## config.mk

```make
export PLATFORM = asap7
export DESIGN_NAME = bitrev_reorder_buffer
export DESIGN_NICKNAME = d
export VERILOG_FILES = /design/src/rtl/fft_pkg.sv /design/src/rtl/bitrev_index.sv /design/src/rtl/bitrev_reorder_buffer.sv
export SDC_FILE = /design/constraint.sdc
export NUM_CORES = 1
export LEC_CHECK = 0
export ABC_AREA = 1
export BUFFER_PORTS_ARGS = -buffer_cell BUFx4_ASAP7_75t_R
export CORE_MARGIN = 3
export CORE_UTILIZATION = 49
export CORNER = BC
export CTS_BUF_LIST = BUFx8_ASAP7_75t_R BUFx16f_ASAP7_75t_R
export CTS_CLUSTER_SIZE = 8
export DETAILED_ROUTE_END_ITERATION = 8
export PLACE_DENSITY = 0.73
export SYNTH_ARGS = -nofsm -noshare
export SYNTH_HDL_FRONTEND = slang
export SYNTH_SLANG_ARGS = --single-unit
```

## constraint.sdc

```tcl
# times in ps, capacitances in fF
create_clock -name clk -period 210 [get_ports clk]
set_input_delay 42 -clock clk [delete_from_list [all_inputs] [get_ports clk]]
set_output_delay 42 -clock clk [all_outputs]
set_load 5 [all_outputs]
```

## src/rtl/fft_pkg.sv

```systemverilog
// -----------------------------------------------------------------------------
// fft_pkg
// Shared definitions for the FFT datapath blocks.
//   - Default and maximum frame-size constants (N = 1 << LOG2_N).
//   - bank_t: index of one of the two ping-pong storage banks.
//   - frame_len(): frame length in words for a given log2 size.
//   - bitrev():    reverses the low 'width' bits of an index. Bits above
//                  'width' are returned as zero.
// -----------------------------------------------------------------------------
package fft_pkg;

    localparam int LOG2_N_DEFAULT     = 3;
    localparam int LOG2_N_MAX         = 8;
    localparam int DATA_WIDTH_DEFAULT = 8;

    // Two banks, so a single bit selects one.
    typedef logic bank_t;

    function automatic int frame_len(input int log2n);
        return 1 << log2n;
    endfunction

    function automatic logic [LOG2_N_MAX-1:0] bitrev(
        input logic [LOG2_N_MAX-1:0] idx,
        input int                    width
    );
        logic [LOG2_N_MAX-1:0] r;
        r = '0;
        for (int i = 0; i < LOG2_N_MAX; i++) begin
            if (i < width) r[i] = idx[width-1-i];
        end
        return r;
    endfunction

endpackage

```

## src/rtl/bitrev_index.sv

```systemverilog
// -----------------------------------------------------------------------------
// bitrev_index
// Combinational index reverser: rev[i] = idx[WIDTH-1-i].
// Ports:
//   idx  in  WIDTH  natural-order index
//   rev  out WIDTH  bit-reversed index
// -----------------------------------------------------------------------------
module bitrev_index #(
    parameter int WIDTH = 3
) (
    input  logic [WIDTH-1:0] idx,
    output logic [WIDTH-1:0] rev
);

    always_comb begin
        rev = '0;
        for (int i = 0; i < WIDTH; i++) begin
            rev[i] = idx[WIDTH-1-i];
        end
    end

endmodule

```

## src/rtl/bitrev_reorder_buffer.sv

```systemverilog
// -----------------------------------------------------------------------------
// bitrev_reorder_buffer
// Streaming natural-order to bit-reversed-order reorder buffer. Two register
// banks of 2^LOG2_N words are used ping-pong: one fills while the other drains,
// giving 1 word/cycle sustained on both sides.
//
// Optional feature (macro BITREV_ORDER_SEL_EN): adds input bitrev_en, sampled on
// the first accepted word of each frame. A frame captured with bitrev_en=0 is
// read back in natural order; with bitrev_en=1 it is read bit-reversed.
// Without the macro every frame is read bit-reversed.
//
// Ports:
//   clk        in   1           rising-edge clock
//   rst        in   1           synchronous reset, active-high
//   in_data    in   DATA_WIDTH  sample, natural order
//   in_valid   in   1           in_data valid
//   in_ready   out  1           buffer accepts a sample this cycle
//   out_data   out  DATA_WIDTH  sample, bit-reversed order
//   out_valid  out  1           out_data valid
//   out_ready  in   1           downstream accepts out_data
//   out_last   out  1           final word of a frame (qualified by out_valid)
//   bitrev_en  in   1           (BITREV_ORDER_SEL_EN only) per-frame order select
// -----------------------------------------------------------------------------
module bitrev_reorder_buffer
    import fft_pkg::*;
#(
    parameter int LOG2_N     = LOG2_N_DEFAULT,
    parameter int DATA_WIDTH = DATA_WIDTH_DEFAULT
) (
    input  logic                  clk,
    input  logic                  rst,
    input  logic [DATA_WIDTH-1:0] in_data,
    input  logic                  in_valid,
    output logic                  in_ready,
    output logic [DATA_WIDTH-1:0] out_data,
    output logic                  out_valid,
    input  logic                  out_ready,
`ifdef BITREV_ORDER_SEL_EN
    input  logic                  bitrev_en,
`endif
    output logic                  out_last
);

    localparam int                N        = frame_len(LOG2_N);
    localparam logic [LOG2_N-1:0] LAST_IDX = LOG2_N'(N - 1);

    // NOTE: the sample storage carries no reset; its contents are never
    // observable until a bank has been completely rewritten and flagged full,
    // so clearing it would only cost reset fan-out.
    logic [DATA_WIDTH-1:0] mem [2][N];

    logic [1:0]        full;
    logic [1:0]        full_next;
    bank_t             wr_bank;
    bank_t             rd_bank;
    logic [LOG2_N-1:0] wr_cnt;
    logic [LOG2_N-1:0] rd_cnt;
    logic [LOG2_N-1:0] rev_cnt;
    logic [LOG2_N-1:0] rd_addr;

    logic wr_fire;
    logic rd_fire;
    logic wr_done;
    logic rd_done;

    // Handshakes. A bank being filled is never full, and a bank being drained
    // is always full, so each side only looks at its own bank's flag.
    assign in_ready  = !full[wr_bank];
    assign out_valid = full[rd_bank];
    assign out_last  = out_valid && (rd_cnt == LAST_IDX);

    assign wr_fire = in_valid && in_ready;
    assign rd_fire = out_valid && out_ready;
    assign wr_done = wr_fire && (wr_cnt == LAST_IDX);
    assign rd_done = rd_fire && out_last;

    bitrev_index #(
        .WIDTH (LOG2_N)
    ) u_bitrev_index (
        .idx (rd_cnt),
        .rev (rev_cnt)
    );

`ifdef BITREV_ORDER_SEL_EN
    // Per-bank read order: 1 = bit-reversed, 0 = natural passthrough.
    logic [1:0] order;

    always_ff @(posedge clk) begin
        if (rst) begin
            order <= 2'b11;
        end else if (wr_fire && (wr_cnt == '0)) begin
            order[wr_bank] <= bitrev_en;
        end
    end

    assign rd_addr = order[rd_bank] ? rev_cnt : rd_cnt;
`else
    assign rd_addr = rev_cnt;
`endif

    // Combinational read of registered storage; holds while out_ready is low
    // because rd_bank and rd_cnt only move on an accepted read.
    assign out_data = mem[rd_bank][rd_addr];

    // Set and clear can land in the same cycle but always on different banks:
    // the set targets the (not full) write bank, the clear the (full) read bank.
    always_comb begin
        // NOTE: every always_comb output gets a default first so no path
        // leaves it unassigned and a latch cannot be inferred.
        full_next = full;
        if (wr_done) full_next[wr_bank] = 1'b1;
        if (rd_done) full_next[rd_bank] = 1'b0;
    end

    always_ff @(posedge clk) begin
        // NOTE: sequential state uses non-blocking assignments so every
        // register samples pre-edge values, independent of statement order.
        if (rst) begin
            wr_bank <= 1'b0;
            rd_bank <= 1'b0;
            wr_cnt  <= '0;
            rd_cnt  <= '0;
            full    <= 2'b00;
        end else begin
            // Counters are exactly LOG2_N bits wide, so they wrap to 0 after
            // the last word of a frame without an explicit compare.
            if (wr_fire) begin
                wr_cnt <= wr_cnt + 1'b1;
                if (wr_done) wr_bank <= ~wr_bank;
            end
            if (rd_fire) begin
                rd_cnt <= rd_cnt + 1'b1;
                if (rd_done) rd_bank <= ~rd_bank;
            end
            full <= full_next;
        end
    end

    always_ff @(posedge clk) begin
        if (wr_fire) begin
            mem[wr_bank][wr_cnt] <= in_data;
        end
    end

endmodule

```

==> results of run 1 <==
==> state kept, by name (all words and copies together) (netlist names), named ones only <==
name,count
rd_cnt,3
rd_bank,1
wr_cnt,3
wr_bank,1
full,2
mem,128
==> worst max-delay path, stage by stage, from the launching register on <==
cell      delay (ps)
DFFHQNx2          53
INVx4             16
BUFx6f            18
OA21x2            19
AO21x1            14
NOR2x1            10
OAI21x1           11
BUFx4             23
==> layer usage <==
metal	part of all wire (%)	vias to the layer above
M3	52	340
M1	-	3174
M6	0	0
M5	2.0	0
M7	0	-
M4	7.1	45
M2	39	4401
==> logic make-up after synthesis <==
family                 after synthesis
and+or+nand+nor                    338
AOI/OAI and AO/OA                  295
buffers and inverters              211
DFF                                139
==> cells in the final DEF, fill, tap and decap left out <==
| cell type | n |
|---|---|
| BUFx16f | 17 |
| NAND2x2 | 3 |
| AOI21x1 | 142 |
| DFFHQNx3 | 1 |
| DFFHQNx2 | 3 |
| BUFx4 | 15 |
| NAND2x1 | 86 |
| AND2x4 | 2 |
| AO21x1 | 51 |
| NAND3x2 | 4 |
| AND3x1 | 7 |
| NOR3x2 | 1 |
| BUFx8 | 3 |
| BUFx12f | 5 |
| BUFx24 | 1 |
| NOR2x1 | 141 |
| BUFx3 | 22 |
| INVx5 | 2 |
| INVx1 | 128 |
| INVx3 | 6 |
| AND3x4 | 1 |
| INVx4 | 2 |
| NOR2x2 | 3 |
| BUFx6f | 33 |
| OAI21x1 | 76 |
| BUFx4f | 3 |
| NAND3x1 | 1 |
| OA21x2 | 26 |
| AND2x2 | 5 |
| INVx2 | 5 |
| NOR3x1 | 84 |
| DFFHQNx1 | 135 |
==> worst max-delay path by stage <==
stage / startpoint / endpoint / slack (ps) / depth (start not counted)
after floorplan: wr_bank$_SDFFE_PP0P_ / wr_bank$_SDFFE_PP0P_ / -9 / 7
after global placement: flip-flop / out_data[4] / 3 / 8
after detailed placement: flip-flop / out_data[5] / 3 / 8
after CTS: flip-flop / out_data[5] / -61 / 7
after global routing: flip-flop / out_data[5] / -69 / 7
final: flip-flop / out_data[5] / -62 / 7
==> synthesized netlist by cell type (all sizes together) <==
cell    instances
INV           131
OA21           26
NOR2          144
AND3            8
NOR3           85
AND2            7
BUF            80
AO21           51
OAI21          76
DFFHQN        139
NAND2          89
NAND3           5
AOI21         142
==> cell type report <==
cell class	count	share of cell area [%]
tap	114	2.43
timing repair buffer	79	7.57
sequential	139	29.7
multi-input combinational	633	51.1
clock buffer	20	4.37
inverter	131	4.28
clock inverter	12	0.618
==> what timing repair did <==
action	CTS	global route
setup buffers	5	2
pin swaps	1	14
endpoints found under the setup margin	11	77
resized for setup	15	22
gates cloned	0	1
==> per-stage QoR <==
| step | instances | hold WS [ps] | cell area (um^2) |
|---|---|---|---|
| global placement | 1088 | 40.1 | 128 |
| floorplan | 983 | 39.0 | 123 |
| detailed placement | 1088 | 41.1 | 128 |
| CTS | 1125 | 0.976 | 136 |
| finish | 1128 | 3.66 | 137 |
| global route | 1128 | 1.53 | 137 |
==> power by group through the flow <==
stage          registers (W)  logic (W)  clock network, W
2_1_floorplan        0.00130   0.000462                 0
3_3_place_gp         0.00131   0.000518                 0
3_5_place_dp         0.00131   0.000523                 0
4_1_cts              0.00128   0.000527           0.00133
5_1_grt              0.00128   0.000555           0.00137
6_report             0.00128   0.000528           0.00132
==> metrics.md, run 1 <==
| Metric | Value |
|---|---|
| Status | complete, but fails checks |
| Failing checks | negative setup slack |
| Final worst setup slack | -62.4 ps |
| Row count | 57 |
| Mapped Area | 122 um^2 |
| Setup Skew | 4.24 ps |
| TritonCTS clock tree | done |
| GR Util M4 | 1.28% |
| Grt ovf | 0 |
| Fin util | 56.4% |
| Insertion delay to the later sink of the worst-skew pair | 59 ps |
| Post-CTS Hold Buffers | 0 |
| Clock transition at path regs | 10 ps |
| Worst slew margin | 31.2% |
| Top post-synthesis cells by area | DFFHQNx1, AOI21x1, NOR3x1 |
| Core Footprint | 243 um^2 |
| Reg power frac | 40.9% |
| Routed Antenna Nets | 0 |
| Synthesized flop and latch total | 139 |
| Logic pwr share | 16.9% |
| Total CTS buffers | 17 |
| Setup TNS | -646 ps |
| Synth area leader | DFFHQNx1 |
| Pin count of the biggest net entering global routing | 101 |
| 1st-iter DRT viols | 98 |
| Final min period | 272 ps |
| R2r setup slk | -15 ps |
| Via/cell ratio | 7.06 |
| GR Util All Layers | 6.12% |
| PwrDens | 22,800 mW/mm^2 |
| GRT busiest layer | M2 |
| Mapped Cells | 983 |
| Origin of the critical flop-to-flop path | wr_bank$_SDFFE_PP0P_ |
| Residual DRC count | 0 |
| Worst path required time | 168 ps |
| M4 wire len | 171 um |
| Worst Max-Slew Pin Slew | 220 ps |
| Final net count | 1,013 |
| Max FO, Critical Path | 13 |
| Total power | 0.00313 W |
| Via count | 7,960 |
| Compound-Gate Fraction of Synth Area | 26.6% |
| Register area share after synthesis | 33.1% |
| H-tree depth | 4 |
| M3 Routed Length | 1250 um |
| Ant. Diodes | 0 |
| Routed WL | 2410 um |
| Mean Syn Cell Area | 0.125 um^2 |
| Routability congestion estimate | 0.583 |
| Hold path startpoint | rst |
| Min-Delay Path Class | in2reg |
| FF-to-FF path depth | 4 |
| RSZ-0062 raised after global routing | true |
| Setup-failing EPs final | 28 |
| M2 Track Usage GR | 13.8% |
| Drt pass-1 iters | 3 |
| Crit share post-route | 130% |
| Fin. Hold Viols | 0 |
| Area share of xor/xnor cells in the synthesized design | 0% |
| Hold path depth | 3 |
| Reg area | 40.6 um^2 |
| Clock Tree Buf Depth | 2 |
| Hold EP | wr_cnt[2]$_SDFFE_PP0P_ |
| Leakage | 89.1 nW |
| DP Worst Slack | 2.52 ps |
| Clock network power share | 42.2% |
| Initial Utilization | 50.5% |
| CP arrival | 230 ps |
| Synth warn | 1 |
| Vias in the first global route | 7,223 |
| Int Power | 0.00227 W |
| Slew Viols, Final | 0 |
| Switching pwr | 0.000857 W |
| Fill count | 1,188 |
| WL/cell | 2.13 um |
| Yosys top cell area share | 33.1% |
| Setup crit end kind | primary output |
| Crit Reg-Reg Endpoint | mem[1][30]$_DFFE_PP_ |
| CTS root buffer | BUFx8 |
| GR Util M3 | 12.9% |
| Worst setup path category | reg2out |
| Clock sink count | 139 |
| Max Cap Viol | 0 |
| Main combinational cell family by area after synthesis | simple AND/OR/NAND/NOR gates |
| Wl on M2 | 934 um |
| Top-level I/O count | 23 |
| First-pass GRT wire length | 3780 um |
| DIE WIDTH | 21.8 um |
| Maximum VDD drop | 12,500 uV |
| Detail Placement HPWL | 1610 um |
| Die area | 476 um^2 |
| Port bufs | 22 |
| Switching share of power | 27.4% |
| Fmax | 3670 MHz |
| Share of cells above drive strength 1 | 16.1% |
| Startpoint types | flip-flop |
| Simple-gate share of the synthesized area | 30.2% |
| Post-Syn Nets | 995 |
| Area growth, synth to finish | 11.8% |
| Adder-Cell Fraction of Synth Area | 0% |
| Multi-input logic area | 69.9 um^2 |
| Chip height | 21.8 um |
| Post-synth cell types | 24 |
No activity file was read; power rests on OpenSTA's default activity.
==> run 2, diff against run 1 <==
--- a/config.mk
+++ b/config.mk
@@ -14,6 +14,7 @@
 export CTS_CLUSTER_SIZE = 8
 export DETAILED_ROUTE_END_ITERATION = 8
 export PLACE_DENSITY = 0.73
+export RECOVER_POWER = 100
 export SYNTH_ARGS = -nofsm -noshare
 export SYNTH_HDL_FRONTEND = slang
 export SYNTH_SLANG_ARGS = --single-unit
==> run 2 against run 1 <==
The run still ends with negative setup slack unresolved. First-iteration DRC count stayed put. Via count up 0.29%. Sequential share of layout area rose by 0.073 points. Setup slack barely moved. Hold slack improved by 0.19 ps. Global-route usage did not move. Utilization is 0.14 points lower. Total power hardly changed. Critical path type unchanged.
==> metrics.md, run 2 (synthesized netlist as in run 1, its figures left out) <==
| Metric | Value |
|---|---|
| Crit share post-route | 130% (about the same) |
| DIE WIDTH | 21.8 um (unchanged) |
| Top-level I/O count | 23 (unchanged) |
| Clock sink count | 139 (unchanged) |
| Clock Tree Buf Depth | 2 (unchanged) |
| Final worst setup slack | -62.3 ps (+0.0496 ps) |
| Chip height | 21.8 um (unchanged) |
| R2r setup slk | -14 ps (about the same) |
| Via/cell ratio | 7.08 (+0.29%) |
| Setup-failing EPs final | 79 (+180%) |
| CTS root buffer | BUFx8 |
| Routed Antenna Nets | 0 (unchanged) |
| Grt ovf | 0 (unchanged) |
| Biggest regs | mem: 128 flops, rd_cnt: 3 flops, wr_cnt: 3 flops |
| Reg power frac | 40.9% (about the same) |
| Origin of the critical flop-to-flop path | wr_bank$_SDFFE_PP0P_ |
| Worst slew margin | 34.7% (+3.5 points) |
| Slew Viols, Final | 0 (unchanged) |
| Setup Skew | 4.54 ps (+0.302 ps) |
| Clock transition at path regs | 9 ps (about the same) |
| Status | complete, but fails checks |
| Multi-input logic area | 69.9 um^2 (about the same) |
| Failing checks | negative setup slack |
| Placed Area | 128 um^2 (unchanged) |
| Hold Slack | 3.85 ps (+0.188 ps) |
| Most frequent cells in the layout | NOR2x1, AOI21x1, DFFHQNx1, INVx1, NAND2x1 |
| Worst path required time | 168 ps (about the same) |
| Final net count | 1,013 (unchanged) |
| Final min period | 272 ps (-0.0496 ps) |
| Fmax | 3670 MHz (about the same) |
| Core Footprint | 243 um^2 (unchanged) |
| Area growth, synth to finish | 11.5% |
| Vias in the first global route | 7,223 (unchanged) |
| Total CTS buffers | 17 (unchanged) |
| FF-to-FF path depth | 4 (unchanged) |
| Hold EP | wr_cnt[2]$_SDFFE_PP0P_ |
| Residual DRC count | 0 (unchanged) |
| PwrDens | 22,900 mW/mm^2 (+0.17%) |
| Hold path depth | 3 (unchanged) |
| Reg area | 40.6 um^2 (unchanged) |
| Biggest register | mem |
| Final Cell Area | 137 um^2 (-0.25%) |
| Worst Max-Slew Pin Slew | 209 ps (-11.2 ps) |
| Fin. Hold Viols | 0 (unchanged) |
| TritonCTS clock tree | done |
| Routability congestion estimate | 0.583 (unchanged) |
| First-pass GRT wire length | 3780 um (unchanged) |
| Setup crit end kind | primary output |
| Clock network power share | 42.2% (about the same) |
| Min-Delay Path Class | in2reg |
| Routed WL | 2410 um (about the same) |
| Share of cells above drive strength 1 | 15.8% (-0.30 points) |
| Row count | 57 (unchanged) |
| Switching share of power | 27.4% (-0.033 points) |
| Pin count of the biggest net entering global routing | 101 (unchanged) |
| GR Util All Layers | 6.12% (unchanged) |
| Drt pass-1 iters | 4 (+1) |
| Detail Placement HPWL | 1610 um (unchanged) |
| 1st-iter DRT viols | 98 (unchanged) |
| Dpl cells | 1,088 (unchanged) |
| Initial Utilization | 50.5% (unchanged) |
| Int Power | 0.00227 W (about the same) |
| Max reg flops | 128 (unchanged) |
| Startpoint types | flip-flop |
| Max FO, Critical Path | 13 (unchanged) |
| Max Cap Viol | 0 (unchanged) |
| Worst setup path category | reg2out |
| Switching pwr | 0.000855 W (-0.20%) |
| Insertion delay to the later sink of the worst-skew pair | 59 ps (about the same) |
| Maximum VDD drop | 12,500 uV (about the same) |
| Post-CTS Hold Buffers | 0 (unchanged) |
| Fill count | 1,196 (+0.67%) |
| CP arrival | 230 ps (about the same) |
| Logic pwr share | 16.8% (about the same) |
| Crit Reg-Reg Endpoint | mem[1][35]$_DFFE_PP_ |
| Die area | 476 um^2 (unchanged) |
| Fin cells | 1,128 (unchanged) |
| Hold path startpoint | rst |
| RSZ-0062 raised after global routing | true |
| Ant. Diodes | 0 (unchanged) |
| Via count | 7,983 (+0.29%) |
| Leakage | 88.5 nW (-0.62%) |
| Port bufs | 22 (unchanged) |
| WL/cell | 2.14 um (about the same) |
| H-tree depth | 4 (unchanged) |
[run 2: how the worst max path moves through the flow]
stage                                 to                  from  slack (ps)  cells after the start
floorplan           wr_bank$_SDFFE_PP0P_  wr_bank$_SDFFE_PP0P_          -9                      7
global placement             out_data[4]             flip-flop           3                      8
detailed placement           out_data[5]             flip-flop           3                      8
CTS                          out_data[5]             flip-flop         -61                      7
global route                 out_data[5]             flip-flop         -69                      7
finish                       out_data[5]             flip-flop         -62                      7
[run 2: power groups by stage]
stage	Sequential, W	Combinational, W	Clock (W)
floorplan	0.00130	0.000462	0
global placement	0.00131	0.000518	0
detailed placement	0.00131	0.000523	0
CTS	0.00128	0.000527	0.00133
global route	0.00128	0.000554	0.00137
finish	0.00128	0.000526	0.00132
[run 2: layer usage]
layer	part of all wire, %	track usage (%)	wire, um
M7	0	0	0
M6	0	0	0
M5	2.0	1.41	47
M4	7.1	1.28	172
M3	52	12.9	1250
M2	39	13.8	936
[run 2: worst max-delay path: stages (launching register included)]
cell,delay (ps)
DFFHQNx2,53
INVx4,16
BUFx6f,18
OA21x2,19
AO21x1,14
NOR2x1,10
OAI21x1,11
BUFx4,23
[run 2: stage by stage]
step / total power [W] / TNS (ps) / worst slack, ps / utilization [%]
after floorplan: 0.00176 / -9.31 / -9.31 / -
after detailed placement: 0.00183 / 0 / 2.52 / 52.7
final: 0.00313 / -889 / -62.3 / 56.3
after global placement: 0.00183 / 0 / 2.80 / 52.7
after CTS: 0.00314 / -507 / -60.7 / 55.9
after global routing: 0.00320 / -1565 / -69.1 / 56.3
[run 2: final cells by class]
type | count | share of cell area, %
multi-input cells | 633 | 51.2
flip-flops and latches | 139 | 29.7
repair buffers | 79 | 7.41
clock buffers | 20 | 4.38
inverters | 131 | 4.27
well taps | 114 | 2.43
clock inverters | 12 | 0.619
[run 2: what timing repair did]
item / 4_1_cts / 5_1_grt
setup buffers: 5 / 2
pin swaps: 1 / 14
setup endpoints to repair: 11 / 77
endpoints found under the hold margin: 0 / 0
resized for setup: 15 / 22
gates cloned: 0 / 1
==> run 3, diff against run 2 <==
--- a/config.mk
+++ b/config.mk
@@ -10,7 +10,7 @@
 export CORE_MARGIN = 3
 export CORE_UTILIZATION = 49
 export CORNER = BC
-export CTS_BUF_LIST = BUFx8_ASAP7_75t_R BUFx16f_ASAP7_75t_R
+export CTS_BUF_LIST = BUFx4_ASAP7_75t_R
 export CTS_CLUSTER_SIZE = 8
 export DETAILED_ROUTE_END_ITERATION = 8
 export PLACE_DENSITY = 0.73
==> run 3 against run 2 <==
The flow still finishes with violations (negative setup slack). Sequential share of layout area rose by 0.34 points. Design area fell by 1.2%. Critical path depth up 1. Routed wire length up 1.8%. Setup slack better by 2.6 ps. Via count decreased by 0.28%.
==> metrics.md, run 3 (synthesized netlist as in run 1, its figures left out) <==
| Metric | Value |
|---|---|
| Row count | 57 (unchanged) |
| Max Cap Viol | 0 (unchanged) |
| Worst slew margin | 27.2% (-7.5 points) |
| Worst setup path category | reg2out |
| Detail Placement HPWL | 1610 um (unchanged) |
| Fmax | 3710 MHz (+0.97%) |
| Vias in the first global route | 7,274 (+0.71%) |
| Routed Antenna Nets | 0 (unchanged) |
| Chip height | 21.8 um (unchanged) |
| Maximum VDD drop | 8710 uV (-30%) |
| Worst Max-Slew Pin Slew | 233 ps (+24.1 ps) |
| Die area | 476 um^2 (unchanged) |
| Drt pass-1 iters | 4 (unchanged) |
| Setup crit end kind | primary output |
| Pin count of the biggest net entering global routing | 101 (unchanged) |
| 1st-iter DRT viols | 118 (+20%) |
| Via/cell ratio | 7.01 (-0.98%) |
| DP Worst Slack | 2.52 ps (unchanged) |
| Grt ovf | 0 (unchanged) |
| DIE WIDTH | 21.8 um (unchanged) |
| Port bufs | 22 (unchanged) |
| Biggest regs | mem: 128 flops, rd_cnt: 3 flops, wr_cnt: 3 flops |
| GR Util All Layers | 6.21% (+0.088 points) |
| Initial Utilization | 50.5% (unchanged) |
| Failing checks | negative setup slack |
| Origin of the critical flop-to-flop path | wr_bank$_SDFFE_PP0P_ |
| Min-Delay Path Class | in2reg |
| Commonest non-fill, non-tap cell in the layout | AOI21x1 |
| Worst path required time | 168 ps (about the same) |
| Startpoint types | flip-flop |
| Fill count | 1,218 (+1.8%) |
| Final net count | 1,021 (+0.79%) |
| Slew Viols, Final | 0 (unchanged) |
| Setup-failing EPs final | 113 (+43%) |
| PwrDens | 18,100 mW/mm^2 (-21%) |
| Hold Slack | 5.19 ps (+1.34 ps) |
| Core Footprint | 243 um^2 (unchanged) |
| Ant. Diodes | 0 (unchanged) |
| RSZ-0062 raised after global routing | true |
| Insertion delay to the later sink of the worst-skew pair | 56 ps (-4 ps) |
| Routed WL | 2450 um (+1.8%) |
| Via count | 7,961 (-0.28%) |
| Total power | 0.00244 W (-22%) |
| CP arrival | 228 ps (-3 ps) |
| Setup Skew | 3.68 ps (-0.868 ps) |
| Fin. Hold Viols | 0 (unchanged) |
| Total CTS buffers | 17 (unchanged) |
| TritonCTS clock tree | done |
| Clock sink count | 139 (unchanged) |
| Post-CTS Hold Buffers | 0 (unchanged) |
| Final min period | 270 ps (-2.62 ps) |
| Fin util | 55.6% (-0.68 points) |
| Clock Tree Buf Depth | 2 (unchanged) |
| Area growth, synth to finish | 10.2% |
| WL/cell | 2.16 um (+1.1%) |
| Status | complete, but fails checks |
| Clock transition at path regs | 18 ps (+9 ps) |
| Hold path startpoint | rst |
| Biggest register | mem |
| CTS root buffer | BUFx4 |
| H-tree depth | 4 (unchanged) |
| Routability congestion estimate | 0.583 (unchanged) |
| Max FO, Critical Path | 16 (+3) |
| Final worst setup slack | -59.7 ps (+2.62 ps) |
| Most frequent cells in the layout | AOI21x1, NOR2x1, DFFHQNx1, INVx1 |
| First-pass GRT wire length | 3830 um (+1.3%) |
| Residual DRC count | 0 (unchanged) |
| Share of cells above drive strength 1 | 17.4% (+1.6 points) |
| Crit share post-route | 128% (-1.2 points) |
| Top-level I/O count | 23 (unchanged) |
| Leakage | 87.4 nW (-1.2%) |
| Max reg flops | 128 (unchanged) |
run 3: cell count changes in the layout (fill, tap and decap cells not counted), moves of 3 or more:
cell	delta
NOR2x2	+4
INVx1	-3
NOR2x1	-4
NAND2x1	-3
BUFx6f	+14
BUFx4	+16
INVx2	+3
BUFx2	-4
NAND2x2	+3
BUFx8	-3
BUFx16f	-17
run 3: timing repair:
item / in CTS / in global routing
setup buffers: 6 / 5
gates resized for setup: 63 / 12
setup endpoints to repair: 11 / 29
pin swaps: 12 / 9
gates cloned: 5 / 0
run 3: worst max-delay path, stage by stage, from the launching register on:
cell      delay, ps
DFFHQNx2         49
BUFx6f           19
BUFx6f           19
NOR2x2           11
OAI21x1          11
AOI21x1          10
NOR2x1           11
OAI21x1          12
BUFx6f           16
run 3: per-stage QoR:
step                      cells  area [um^2]  TNS, ps
after floorplan             983          123    -9.31
after global placement     1088          128        0
after detailed placement   1088          128        0
after CTS                  1131          134     -454
after global routing       1136          135    -2054
final                      1136          135    -1535
run 3: area by class of cell:
cell class | count | area, um^2 | share of cell area [%]
clock inverter | 13 | 0.962 | 0.713
clock buffer | 19 | 1.94 | 1.44
sequential | 139 | 40.6 | 30.1
tap | 114 | 3.32 | 2.46
inverter | 131 | 5.86 | 4.34
timing repair inverter | 1 | 0.117 | 0.0865
multi-input combinational | 633 | 70.5 | 52.2
timing repair buffer | 86 | 11.7 | 8.66
run 3: path summary, 6_finish.rpt:
| check | slack [ps] | depth (start not counted) | to |
|---|---|---|---|
| max | -60 | 8 | out_data[3] |
| max reg2reg | -21 | 3 | mem[1][58]$_DFFE_PP_ |
| min | 5 | 3 | wr_cnt[2]$_SDFFE_PP0P_ |
| min reg2reg | 45 | 3 | mem[1][18]$_DFFE_PP_ |
run 3: report_power, final:
part | internal [W] | switching (W)
clock | 0.000245 | 0.000395
sequential | 0.00120 | 0.0000694
combinational | 0.000230 | 0.000303
run 3: layer usage:
layer  up-vias  wire [um]  global-route usage, %
M5           0         45                   1.29
M7           -          0                      0
M4          36        195                   1.16
M3         347       1290                   13.3
M2        4387        924                   14.0
M1        3191          -                      -
M6           0          0                      0
